<file path="src/rtl/mfp_ahb_uart_tx_pkg.sv">
// Shared constants for the AHB UART transmitter: register word offsets, STATUS bit positions, FSM encoding.
// Optional parity support is selected with MFP_UART_TX_PARITY_EN.
package mfp_ahb_uart_tx_pkg;

  localparam logic [1:0] MFP_UART_TX_DATA   = 2'd0;
  localparam logic [1:0] MFP_UART_TX_STATUS = 2'd1;
  localparam logic [1:0] MFP_UART_TX_BAUD   = 2'd2;

  localparam int STAT_BUSY    = 0;
  localparam int STAT_FULL    = 1;
  localparam int STAT_EMPTY   = 2;
  localparam int STAT_OVF     = 3;
  localparam int STAT_CNT_LSB = 4;

  typedef enum logic [2:0] {
    ST_IDLE   = 3'd0,
    ST_START  = 3'd1,
    ST_DATA   = 3'd2,
    ST_STOP   = 3'd3,
    ST_PARITY = 3'd4
  } tx_state_e;

endpackage

</file>
<file path="src/rtl/mfp_ahb_uart_tx_if.sv">
// AHB-Lite slave-side bus bundle for the UART transmitter.
interface mfp_ahb_uart_tx_if;
  // Handshake: an address phase is valid when HSEL & HTRANS[1] & HREADY; the slave is always
  // ready (zero wait states), so HWDATA/HRDATA belong to the cycle right after a valid address phase.
  logic        HSEL;
  logic [31:0] HADDR;
  logic [1:0]  HTRANS;
  logic        HWRITE;
  logic        HREADY;
  logic [31:0] HWDATA;
  logic [31:0] HRDATA;

  modport master (output HSEL, HADDR, HTRANS, HWRITE, HREADY, HWDATA, input HRDATA);
  modport slave  (input HSEL, HADDR, HTRANS, HWRITE, HREADY, HWDATA, output HRDATA);
endinterface

</file>
<file path="src/rtl/mfp_uart_tx_fifo.sv">
// Synchronous byte FIFO; dout is valid while not empty, push and pop may coincide (also when full).
module mfp_uart_tx_fifo #(
  parameter int DEPTH = 8,
  localparam int AW = $clog2(DEPTH)
) (
  input  logic        i_clk,
  input  logic        i_rst,
  input  logic        i_push,
  input  logic        i_pop,
  input  logic [7:0]  i_din,
  output logic [7:0]  o_dout,
  output logic [AW:0] o_count,
  output logic        o_full,
  output logic        o_empty
);

  logic [7:0]    r_mem [DEPTH];
  logic [AW-1:0] r_wr_ptr;
  logic [AW-1:0] r_rd_ptr;
  logic [AW:0]   r_count;
  logic          w_push_ok;
  logic          w_pop_ok;

  assign o_full    = (r_count == (AW+1)'(DEPTH));
  assign o_empty   = (r_count == '0);
  assign o_count   = r_count;
  assign o_dout    = r_mem[r_rd_ptr];
  assign w_pop_ok  = i_pop & ~o_empty;
  assign w_push_ok = i_push & (~o_full | w_pop_ok);

  always_ff @(posedge i_clk) begin
    if (w_push_ok) r_mem[r_wr_ptr] <= i_din;
  end

  always_ff @(posedge i_clk) begin
    if (i_rst) begin
      r_wr_ptr <= '0;
      r_rd_ptr <= '0;
      r_count  <= '0;
    end else begin
      if (w_push_ok) r_wr_ptr <= r_wr_ptr + AW'(1);
      if (w_pop_ok)  r_rd_ptr <= r_rd_ptr + AW'(1);
      r_count <= r_count + (AW+1)'(w_push_ok) - (AW+1)'(w_pop_ok);
    end
  end

endmodule

</file>
<file path="src/rtl/mfp_ahb_uart_tx.sv">
// AHB-Lite UART transmitter: 8-entry FIFO feeding an 8N1 LSB-first serial engine with programmable divisor.
// Define MFP_UART_TX_PARITY_EN to add BAUDDIV[16] parity enable / [17] odd parity and a PARITY bit.
module mfp_ahb_uart_tx
  import mfp_ahb_uart_tx_pkg::*;
#(
  parameter int          FIFO_DEPTH = 8,
  parameter logic [15:0] DIV_RESET  = 16'd433
) (
  input  logic               HCLK,
  input  logic               HRESET,
  mfp_ahb_uart_tx_if.slave   bus,
  output logic               UART_TX,
  output logic               TX_IRQ,
  output tx_state_e          o_dbg_state
);

  localparam int AW = $clog2(FIFO_DEPTH);

  logic        r_wr_pend;
  logic [1:0]  r_addr;
  logic [15:0] r_baud;
  logic        r_ovf;
  tx_state_e   r_state;
  logic [15:0] r_cnt;
  logic [2:0]  r_bit;
  logic [7:0]  r_shift;
  logic        r_tx;
  logic        r_irq;
`ifdef MFP_UART_TX_PARITY_EN
  logic        r_par_en_cfg;
  logic        r_par_odd_cfg;
  logic        r_par_en;
  logic        r_par_bit;
`endif

  logic        w_addr_phase;
  logic        w_push;
  logic        w_pop;
  logic        w_tick;
  logic [7:0]  w_dout;
  logic [AW:0] w_count;
  logic        w_full;
  logic        w_empty;
  logic [31:0] w_rdata;
  logic        w_unused;

  assign w_addr_phase = bus.HSEL & bus.HTRANS[1] & bus.HREADY;
  assign w_push       = r_wr_pend & (r_addr == MFP_UART_TX_DATA);
  assign w_tick       = (r_cnt == 16'd0);
  // The engine pops only from IDLE or at the end of a STOP bit, which is what makes frames contiguous.
  assign w_pop        = ((r_state == ST_IDLE) | ((r_state == ST_STOP) & w_tick)) & ~w_empty;

  mfp_uart_tx_fifo #(.DEPTH(FIFO_DEPTH)) u_fifo (
    .i_clk   (HCLK),
    .i_rst   (HRESET),
    .i_push  (w_push),
    .i_pop   (w_pop),
    .i_din   (bus.HWDATA[7:0]),
    .o_dout  (w_dout),
    .o_count (w_count),
    .o_full  (w_full),
    .o_empty (w_empty)
  );

  always_ff @(posedge HCLK) begin
    if (HRESET) begin
      r_wr_pend <= 1'b0;
      r_addr    <= 2'd0;
      r_baud    <= DIV_RESET;
      r_ovf     <= 1'b0;
`ifdef MFP_UART_TX_PARITY_EN
      r_par_en_cfg  <= 1'b0;
      r_par_odd_cfg <= 1'b0;
`endif
    end else begin
      r_wr_pend <= w_addr_phase & bus.HWRITE;
      if (w_addr_phase) r_addr <= bus.HADDR[3:2];
      if (r_wr_pend && r_addr == MFP_UART_TX_BAUD) begin
        r_baud <= bus.HWDATA[15:0];
`ifdef MFP_UART_TX_PARITY_EN
        r_par_en_cfg  <= bus.HWDATA[16];
        r_par_odd_cfg <= bus.HWDATA[17];
`endif
      end
      if (w_push && w_full && !w_pop) r_ovf <= 1'b1;
      else if (r_wr_pend && r_addr == MFP_UART_TX_STATUS && bus.HWDATA[STAT_OVF]) r_ovf <= 1'b0;
    end
  end

  always_comb begin
    w_rdata = 32'd0;
    case (r_addr)
      MFP_UART_TX_STATUS: begin
        w_rdata[STAT_BUSY]  = (r_state != ST_IDLE);
        w_rdata[STAT_FULL]  = w_full;
        w_rdata[STAT_EMPTY] = w_empty;
        w_rdata[STAT_OVF]   = r_ovf;
        w_rdata[STAT_CNT_LSB +: 5] = 5'(w_count);
      end
      MFP_UART_TX_BAUD: begin
        w_rdata[15:0] = r_baud;
`ifdef MFP_UART_TX_PARITY_EN
        w_rdata[17:16] = {r_par_odd_cfg, r_par_en_cfg};
`endif
      end
      default: ;
    endcase
  end

  assign bus.HRDATA = w_rdata;

  always_ff @(posedge HCLK) begin
    if (HRESET) begin
      r_state <= ST_IDLE;
      r_tx    <= 1'b1;
      r_irq   <= 1'b1;
      r_cnt   <= 16'd0;
      r_bit   <= 3'd0;
      r_shift <= 8'd0;
`ifdef MFP_UART_TX_PARITY_EN
      r_par_en  <= 1'b0;
      r_par_bit <= 1'b0;
`endif
    end else begin
      r_irq <= w_empty & (r_state == ST_IDLE);
      if (!w_tick && r_state != ST_IDLE) r_cnt <= r_cnt - 16'd1;
      if (w_pop) begin
        // Parity configuration is frozen per frame at the moment the byte is loaded.
        r_state <= ST_START;
        r_tx    <= 1'b0;
        r_shift <= w_dout;
        r_cnt   <= r_baud;
`ifdef MFP_UART_TX_PARITY_EN
        r_par_en  <= r_par_en_cfg;
        r_par_bit <= (^w_dout) ^ r_par_odd_cfg;
`endif
      end else begin
        case (r_state)
          ST_IDLE: r_tx <= 1'b1;
          ST_START: if (w_tick) begin
            r_state <= ST_DATA;
            r_bit   <= 3'd0;
            r_tx    <= r_shift[0];
            r_cnt   <= r_baud;
          end
          ST_DATA: if (w_tick) begin
            r_cnt <= r_baud;
            if (r_bit == 3'd7) begin
`ifdef MFP_UART_TX_PARITY_EN
              if (r_par_en) begin
                r_state <= ST_PARITY;
                r_tx    <= r_par_bit;
              end else begin
                r_state <= ST_STOP;
                r_tx    <= 1'b1;
              end
`else
              r_state <= ST_STOP;
              r_tx    <= 1'b1;
`endif
            end else begin
              r_bit   <= r_bit + 3'd1;
              r_shift <= r_shift >> 1;
              r_tx    <= r_shift[1];
            end
          end
`ifdef MFP_UART_TX_PARITY_EN
          ST_PARITY: if (w_tick) begin
            r_state <= ST_STOP;
            r_tx    <= 1'b1;
            r_cnt   <= r_baud;
          end
`endif
          ST_STOP: if (w_tick) begin
            r_state <= ST_IDLE;
            r_tx    <= 1'b1;
          end
          default: r_state <= ST_IDLE;
        endcase
      end
    end
  end

  assign UART_TX     = r_tx;
  assign TX_IRQ      = r_irq;
  assign o_dbg_state = r_state;

`ifdef MFP_UART_TX_PARITY_EN
  assign w_unused = &{1'b0, bus.HADDR[31:4], bus.HADDR[1:0], bus.HTRANS[0], bus.HWDATA[31:18]};
`else
  assign w_unused = &{1'b0, bus.HADDR[31:4], bus.HADDR[1:0], bus.HTRANS[0], bus.HWDATA[31:16]};
`endif

endmodule

</file>
<file path="src/flat_wrapper.sv">
// flat-port wrapper written by rule: the top's interface ports become plain ports
module mfp_ahb_uart_tx_flat import mfp_ahb_uart_tx_pkg::*;
#(
  parameter int          FIFO_DEPTH = 8,
  parameter logic [15:0] DIV_RESET  = 16'd433
)
  (HCLK, HRESET, UART_TX, TX_IRQ, o_dbg_state, bus_HSEL, bus_HADDR, bus_HTRANS, bus_HWRITE, bus_HREADY, bus_HWDATA, bus_HRDATA);
  mfp_ahb_uart_tx_if bus_i ();
  input  logic HCLK;
  input  logic HRESET;
  output logic UART_TX;
  output logic TX_IRQ;
  output tx_state_e o_dbg_state;
  input wire logic [$bits(bus_i.HSEL)-1:0] bus_HSEL;
  input wire logic [$bits(bus_i.HADDR)-1:0] bus_HADDR;
  input wire logic [$bits(bus_i.HTRANS)-1:0] bus_HTRANS;
  input wire logic [$bits(bus_i.HWRITE)-1:0] bus_HWRITE;
  input wire logic [$bits(bus_i.HREADY)-1:0] bus_HREADY;
  input wire logic [$bits(bus_i.HWDATA)-1:0] bus_HWDATA;
  output wire logic [$bits(bus_i.HRDATA)-1:0] bus_HRDATA;
  assign bus_i.HSEL = bus_HSEL;
  assign bus_i.HADDR = bus_HADDR;
  assign bus_i.HTRANS = bus_HTRANS;
  assign bus_i.HWRITE = bus_HWRITE;
  assign bus_i.HREADY = bus_HREADY;
  assign bus_i.HWDATA = bus_HWDATA;
  assign bus_HRDATA = bus_i.HRDATA;
  mfp_ahb_uart_tx #(.FIFO_DEPTH(FIFO_DEPTH), .DIV_RESET(DIV_RESET)) u_core (.HCLK(HCLK), .HRESET(HRESET), .bus(bus_i), .UART_TX(UART_TX), .TX_IRQ(TX_IRQ), .o_dbg_state(o_dbg_state));
endmodule
</file>
<file path="config.mk">
export PLATFORM = ihp-sg13g2
export DESIGN_NAME = mfp_ahb_uart_tx_flat
export DESIGN_NICKNAME = d
export VERILOG_FILES = /design/src/rtl/mfp_ahb_uart_tx_pkg.sv /design/src/rtl/mfp_ahb_uart_tx_if.sv /design/src/rtl/mfp_uart_tx_fifo.sv /design/src/rtl/mfp_ahb_uart_tx.sv /design/src/flat_wrapper.sv
export SDC_FILE = /design/constraint.sdc
export NUM_CORES = 1
export LEC_CHECK = 0
export BUFFER_PORTS_ARGS = -buffer_cell sg13g2_buf_2
export CORE_MARGIN = 24
export CORE_UTILIZATION = 40
export CTS_CLUSTER_SIZE = 6
export DETAILED_ROUTE_END_ITERATION = 8
export HOLD_SLACK_MARGIN = 0.06
export PLACE_DENSITY_LB_ADDON = 0.12
export REMOVE_ABC_BUFFERS = 1
export SYNTH_ARGS = -nofsm -noshare
export SYNTH_HDL_FRONTEND = slang
export SYNTH_SLANG_ARGS = --single-unit
</file>
<file path="constraint.sdc">
create_clock -name HCLK -period 1.55 [get_ports HCLK]
set_clock_uncertainty 0.2 [all_clocks]
set_input_delay 0.31 -clock HCLK [delete_from_list [all_inputs] [get_ports HCLK]]
set_output_delay 0.31 -clock HCLK [all_outputs]
set_load 0.1 [all_outputs]
</file>
==> impl_metrics.py, run 1 <==
metrics = {
    "synthesis": {
        "yosys.cell_types.count": 36,
        "ys_warn_count": 1,
        "ys_ff_latch": 128,
        "synthFlopType": "dfrbpq_1",
        "synth_area_um2": 11700,
        "seq_area_frac_synth": 0.538,
        "synthCells": 595,
        "synth_area_leader_cell": "dfrbpq_1",
        "yosysTopAreaCellShare": 0.538,
        "synthTopCellsByCount": "dfrbpq_1, mux2_1, nand2_1, buf_1, nor2_1",
        "yosys.cell_count.top_type": "dfrbpq_1",
        "synth.area.top_cells": "dfrbpq_1, mux2_1, mux4_1, nand2_1, buf_1",
        "syn_avg_cell_area_um2": 19.6,
    },
    "run": {
        "max_cap_violations": 0,
    },
    "sta": {
        "min_period_ps": 1740,
        "hold_viol": 0,
        "setup-violations-final": 112,
        "drv_fanout": 1,
        "fin_hold_ws_ps": 92.6,
        "tns_ps": -12290,
        "slew_headroom": 0.899,
        "fin_crit_sh": 1.12,
        "grt_setup_unrepaired": "yes",
        "fmax_mhz": 576,
        "setup_slack_ps": -186,
        "slew_viol_final": 0,
        "worst_slew_pin_slew_ps": 254,
    },
    "critical_path": {
        "crit_type": "reg -> reg",
        "arrival_ps": 1780,
        "start_kind": "flip-flop",
        "critPathLaunch": "u_core.r_cnt[12]",
        "cp-end-kind": "flip-flop",
        "reg2reg_from": "u_core.r_cnt[12]",
        "critPathRequiredTime_ps": 1590,
        "cp_max_fo": 8,
    },
    "die": {
        "io_pins": 108,
        "die_width_um": 219,
        "tap_cells": 0,
        "die_h_um": 219,
        "coreArea_um2": 28300,
        "dieArea_um2": 47900,
        "rows": 44,
        "initial_core_util": 0.412,
    },
    "cts": {
        "tritoncts": "done",
        "h-tree-depth": 5,
        "clockRootBuffer": "buf_8",
        "insertion_delay_ps": 370,
        "cts_buffer_depth": 3,
        "cts_buffers": 49,
        "cts_sinks": 128,
        "clkTransAtPathRegs_ps": 20,
    },
    "place": {
        "io_buffers": 43,
        "dp_cells": 824,
        "place_congestion": 0.517,
        "place_ws_ps": -291,
        "dpl.hpwl_mm": 16.7,
        "place_area_um2": 13900,
    },
    "route": {
        "vias_per_cell": 5.48,
        "metal2Wirelength_mm": 12.8,
        "drc": 0,
        "metal3WireLength_mm": 9.60,
        "vias": 5074,
        "wl_per_cell_um": 24.8,
        "totalWireLength_mm": 22.9,
        "wl_metal4_um": 577,
        "ant_nets": 0,
        "drt_first_iter_violations": 199,
        "dr.pass1.iters": 4,
    },
    "run_status": {
        "outcome": "finished, violations left",
        "violations": "fanout limit, setup timing",
    },
    "power_and_ir_drop": {
        "p_per_area_nw_per_um2": 787,
        "vdd_drop_max_v": 0.0104,
        "p_leak_nw": 886,
    },
    "final_layout": {
        "fin_area_um2": 16400,
        "drive_gt1_frac": 0.192,
        "nets": 999,
        "syn2layout_area_growth_pct": 40.5,
        "num_antenna_cells": 0,
        "fin_cells": 926,
    },
    "hold_path": {
        "worstHoldStart": "u_core.r_baud[15]",
        "hp-class": "reg -> reg",
    },
    "global_route": {
        "antenna_found_initial": 0,
        "gr-total-overflow": 0,
        "first_global_vias": 5347,
        "grt_usage": 0.0649,
        "grt_max_degree": 17,
        "grt_pass1_wl_mm": 35.7,
    },
}
[state kept, by name (all words and copies together), names as in the netlist, named ones only]
name and count:
u_core.TX_IRQ 1, u_core.UART_TX 1, u_core.o_dbg_state 2, u_core.r_addr 2
u_core.r_baud 16, u_core.r_bit 3, u_core.r_cnt 16, u_core.r_ovf 1
u_core.r_shift 8, u_core.r_wr_pend 1, u_core.u_fifo.o_count 4, u_core.u_fifo.r_mem 64
u_core.u_fifo.r_rd_ptr 3, u_core.u_fifo.r_wr_ptr 3
[what timing repair did]
action / CTS / global route
endpoints found under the setup margin: 123 / 124
resized for setup: 55 / 23
gates cloned: 0 / 0
hold endpoints to repair: 27 / 0
setup buffers: 32 / 11
pin swaps: 25 / 17
hold buffers: 21 / 0
[cell usage in the layout, fill, tap and decap left out, types with 7 or more instances in the layout]
cell / count
a21oi_1: 29
nand2_1: 71
nand3_1: 20
inv_2: 7
and2_1: 11
nor2_1: 34
tiehi: 128
o21ai_1: 29
dlygate4sd3_1: 21
mux4_1: 16
buf_8: 61
buf_1: 91
nor2b_1: 8
dfrbpq_1: 122
mux2_1: 77
buf_4: 7
buf_2: 47
inv_1: 9
a22oi_1: 13
tielo: 17
buf_16: 26
xnor2_1: 11
[area by class of cell]
cell class / instances / area [um^2]
clock buffer: 49 / 1500
fill: 1441 / 12000
inverter: 16 / 99.8
multi-input combinational: 384 / 4810
sequential: 128 / 6280
tie: 145 / 1050
timing repair buffer: 204 / 2650
[where the power goes]
| group | total, mW | internal, mW | switching (mW) |
|---|---|---|---|
| registers | 5.20 | 5.02 | 0.181 |
| clock network | 4.28 | 3.05 | 1.23 |
| logic | 3.42 | 1.73 | 1.69 |
[metrics by stage]
step | total power, mW | util
5_1_grt | 13.4 | 0.578
6_report | 12.9 | 0.578
4_1_cts | 12.8 | 0.571
3_5_place_dp | 8.24 | 0.489
2_1_floorplan | 7.12 | -
3_3_place_gp | 8.19 | 0.489
[cell families (layout without fill, tap and decap cells)]
logic type | count (synthesis) | count (layout) | synth area share
muxes | 93 | 93 | 0.172
other | 2 | 145 | 0.00124
DFF | 128 | 128 | 0.538
xor gates and xnor gates | 17 | 17 | 0.0212
and+or+nand+nor | 193 | 193 | 0.142
buffers and inverters | 81 | 269 | 0.0576
AOI/OAI and AO/OA | 81 | 81 | 0.0679
[critical path, cell delays in order (launching register included)]
cell and delay, ps:
dfrbpq_2 180, nor4_2 140, and4_2 230, buf_2 100
nand3_1 80, buf_4 100, a21oi_2 100, nand4_1 190
buf_8 150, mux2_1 140
[layer usage]
| metal | track usage | part of all wire | vias to the layer above |
|---|---|---|---|
| Metal2 | 0.165 | 0.56 | 2277 |
| Metal5 | 0 | 0.00031 | - |
| Metal4 | 0.00138 | 0.025 | 2 |
| Metal3 | 0.100 | 0.42 | 103 |
| Metal1 | - | - | 2692 |
[final timing paths]
path	slack, ps	end	depth (start not counted)
setup reg to reg	-190	u_core.u_fifo.r_mem[6][6]	9
hold reg to reg	90	u_core.r_cnt[15]	2
hold / removal	90	u_core.r_cnt[15]	2
setup / recovery	-190	u_core.u_fifo.r_mem[6][6]	9
No activity file was read; power rests on OpenSTA's default activity.
==> run 2: changes to the inputs <==
--- a/config.mk
+++ b/config.mk
@@ -5,7 +5,7 @@
 export SDC_FILE = /design/constraint.sdc
 export NUM_CORES = 1
 export LEC_CHECK = 0
-export BUFFER_PORTS_ARGS = -buffer_cell sg13g2_buf_2
+export BUFFER_PORTS_ARGS = -buffer_cell sg13g2_buf_4
 export CORE_MARGIN = 24
 export CORE_UTILIZATION = 40
 export CTS_CLUSTER_SIZE = 6
@@ -15,4 +15,5 @@
 export REMOVE_ABC_BUFFERS = 1
 export SYNTH_ARGS = -nofsm -noshare
 export SYNTH_HDL_FRONTEND = slang
+export SYNTH_HIERARCHICAL = 1
 export SYNTH_SLANG_ARGS = --single-unit
==> impl_metrics.py, run 2 <==
metrics = {
    "route": {
        "wl_per_cell_um": 26.1,
        "wl_metal4_um": 816,
        "drc": 0,
        "metal3WireLength_mm": 10.6,
        "dr.pass1.iters": 5,
        "vias": 5523,
        "metal2Wirelength_mm": 13.8,
        "totalWireLength_mm": 25.2,
        "ant_nets": 0,
        "vias_per_cell": 5.72,
        "drt_first_iter_violations": 291,
    },
    "global_route": {
        "gr-total-overflow": 0,
        "first_global_vias": 5714,
        "grt_usage": 0.0700,
        "antenna_found_initial": 0,
        "grt_pass1_wl_mm": 38.8,
        "grt_max_degree": 17,
    },
    "synthesis": {
        "synthFlopType": "dfrbpq_1",
        "seq_area_frac_synth": 0.526,
        "synth_comb_area_leader": "multiplexers",
        "ys_warn_count": 5,
        "synth_area_um2": 11900,
        "synthCells": 619,
        "synth_area_leader_cell": "dfrbpq_1",
        "yosys.cell_count.top_type": "dfrbpq_1",
        "synth_mux_area_frac": 0.174,
        "synthSimpleGateAreaFrac": 0.148,
        "syn_avg_cell_area_um2": 19.3,
        "yosysTopAreaCellShare": 0.526,
        "synth.area.top_cells": "dfrbpq_1, mux2_1, mux4_1, a21oi_1, nand2_1",
        "ys_ff_latch": 128,
        "synth_compound_area_frac": 0.0891,
        "synthXorXnorAreaFrac": 0.00852,
        "synthTopCellsByCount": "dfrbpq_1, mux2_1, nand2_1, a21oi_1, inv_1",
        "yosys.cell_types.count": 36,
    },
    "sta": {
        "setup_slack_ps": -191,
        "drv_fanout": 1,
        "grt_setup_unrepaired": "yes",
        "worst_slew_pin_slew_ps": 243,
        "slew_headroom": 0.903,
        "fmax_mhz": 574,
        "slew_viol_final": 0,
        "tns_ps": -12690,
        "setup-violations-final": 106,
        "fin_hold_ws_ps": 69.8,
        "min_period_ps": 1740,
        "hold_viol": 0,
        "fin_crit_sh": 1.12,
    },
    "final_layout": {
        "nets": 1039,
        "largest_reg_flops": 64,
        "fill_cells": 1516,
        "largest_register": "u_core/u_fifo/r_mem",
        "fin_area_um2": 17100,
        "final_core_util": 0.583,
        "largestRegisters": "u_core/u_fifo/r_mem: 64 flops, u_core/r_baud: 16 flops, u_core/r_cnt: 16 flops",
        "drive_gt1_frac": 0.209,
        "final_cell_mix": "tiehi, dfrbpq_1, buf_1",
        "final_common_cell": "tiehi",
        "regArea_um2": 6280,
        "syn2layout_area_growth_pct": 43.3,
        "num_antenna_cells": 0,
        "multiInputGateArea_um2": 5170,
    },
    "die": {
        "io_pins": 108,
        "dieArea_um2": 48700,
        "die_width_um": 221,
        "tap_cells": 0,
        "coreArea_um2": 29300,
        "rows": 45,
        "die_h_um": 221,
        "initial_core_util": 0.407,
    },
    "hold_path": {
        "worstHoldStart": "HRESET",
        "hp-class": "in -> reg",
        "whs_path_depth": 4,
    },
    "critical_path": {
        "cp-end-kind": "flip-flop",
        "slowest_stage": "or4_2",
        "critPathLaunch": "u_core/u_fifo/o_count[2]",
        "critPathRequiredTime_ps": 1600,
        "worst-path-buf-inv": 5,
        "rr_worst_depth": 13,
        "cp_max_fo": 8,
        "crit_type": "reg -> reg",
        "arrival_ps": 1790,
        "crit_chain": "or4_2 > inv_4 > nand3b_1 > nor3_2 > a21oi_2 > inv_2 > nand2b_1 > o21ai_1 > buf_2 > buf_1 > nor2_2 > buf_8 > mux2_1",
        "cp_num_cells": 13,
        "path_delay_family": "simple AND/OR/NAND/NOR gates",
        "cpPeakStageDelay_ps": 270,
        "start_kind": "flip-flop",
        "reg2reg_from": "u_core/u_fifo/o_count[2]",
    },
    "run": {
        "max_cap_violations": 0,
    },
    "place": {
        "place_congestion": 0.501,
        "place_area_um2": 14300,
        "io_buffers": 43,
        "dpl.hpwl_mm": 18.5,
    },
    "cts": {
        "clkTransAtPathRegs_ps": 30,
        "cts_sinks": 128,
        "h-tree-depth": 5,
        "clockRootBuffer": "buf_8",
        "insertion_delay_ps": 370,
        "tritoncts": "done",
        "cts_buffer_depth": 3,
        "cts_buffers": 49,
    },
    "power_and_ir_drop": {
        "p_leak_nw": 902,
        "p_per_area_nw_per_um2": 579,
        "vdd_drop_max_v": 0.0125,
        "finalPower_mw": 9.89,
    },
    "run_status": {
        "outcome": "finished, violations left",
        "violations": "fanout limit, setup timing",
    },
}
## run 2: stage by stage
stage | setup slack (ps) | std cells
finish | -191 | 966
floorplan | -938 | 711
global placement | -306 | 873
global route | -305 | 966
detailed placement | -343 | 873
CTS | -209 | 957
## run 2: layer usage
layer,part of all wire,vias to the layer above,track usage
Metal5,0.000079,-,0
Metal4,0.032,2,0.000546
Metal3,0.42,153,0.107
Metal2,0.55,2509,0.180
Metal1,-,2859,-
## run 2: path summary, 6_finish.rpt
path | endpoint | slack [ps]
worst max register to register | u_core/u_fifo/r_mem[5][5] | -190
worst min-delay path | u_core/UART_TX | 70
worst max-delay path | u_core/u_fifo/r_mem[5][5] | -190
worst min register to register | u_core/r_baud[13] | 110
## run 2: what timing repair did
item / in CTS / in global routing
hold endpoints to repair: 36 / 0
setup endpoints to repair: 115 / 122
pin swaps: 38 / 43
setup buffers: 20 / 14
hold buffers: 20 / 0
gates resized for setup: 73 / 49
## run 2: cell type report
| cell class | count | area share |
|---|---|---|
| inverter | 41 | 0.0137 |
| sequential | 128 | 0.367 |
| clock buffer | 49 | 0.0880 |
| multi-input combinational | 397 | 0.302 |
| tie | 145 | 0.0616 |
| timing repair buffer | 206 | 0.167 |
## run 2: where the power goes
group	switching [mW]	total [mW]	internal [mW]
combinational	0.521	0.982	0.460
sequential	0.0445	4.63	4.59
clock	1.23	4.28	3.05
total	1.79	9.89	8.10
## run 2: logic make-up (layout without fill, tap and decap cells)
group | after synthesis | after routing
multiplexers | 97 | 97
flip-flops | 128 | 128
other | 3 | 145
AO/OA/AOI/OAI | 102 | 102
AND/OR/NAND/NOR | 191 | 191
XOR/XNOR | 7 | 7
buffers and inverters | 91 | 296
## run 2: worst register-to-register path, delay by kind of cell (launching register included)
| family | cells | stage delay, ps |
|---|---|---|
| AOI/OAI and AO/OA | 2 | 200 |
| buffers and inverters | 5 | 370 |
| DFF | 1 | 170 |
| muxes | 1 | 140 |
| and+or+nand+nor | 5 | 550 |
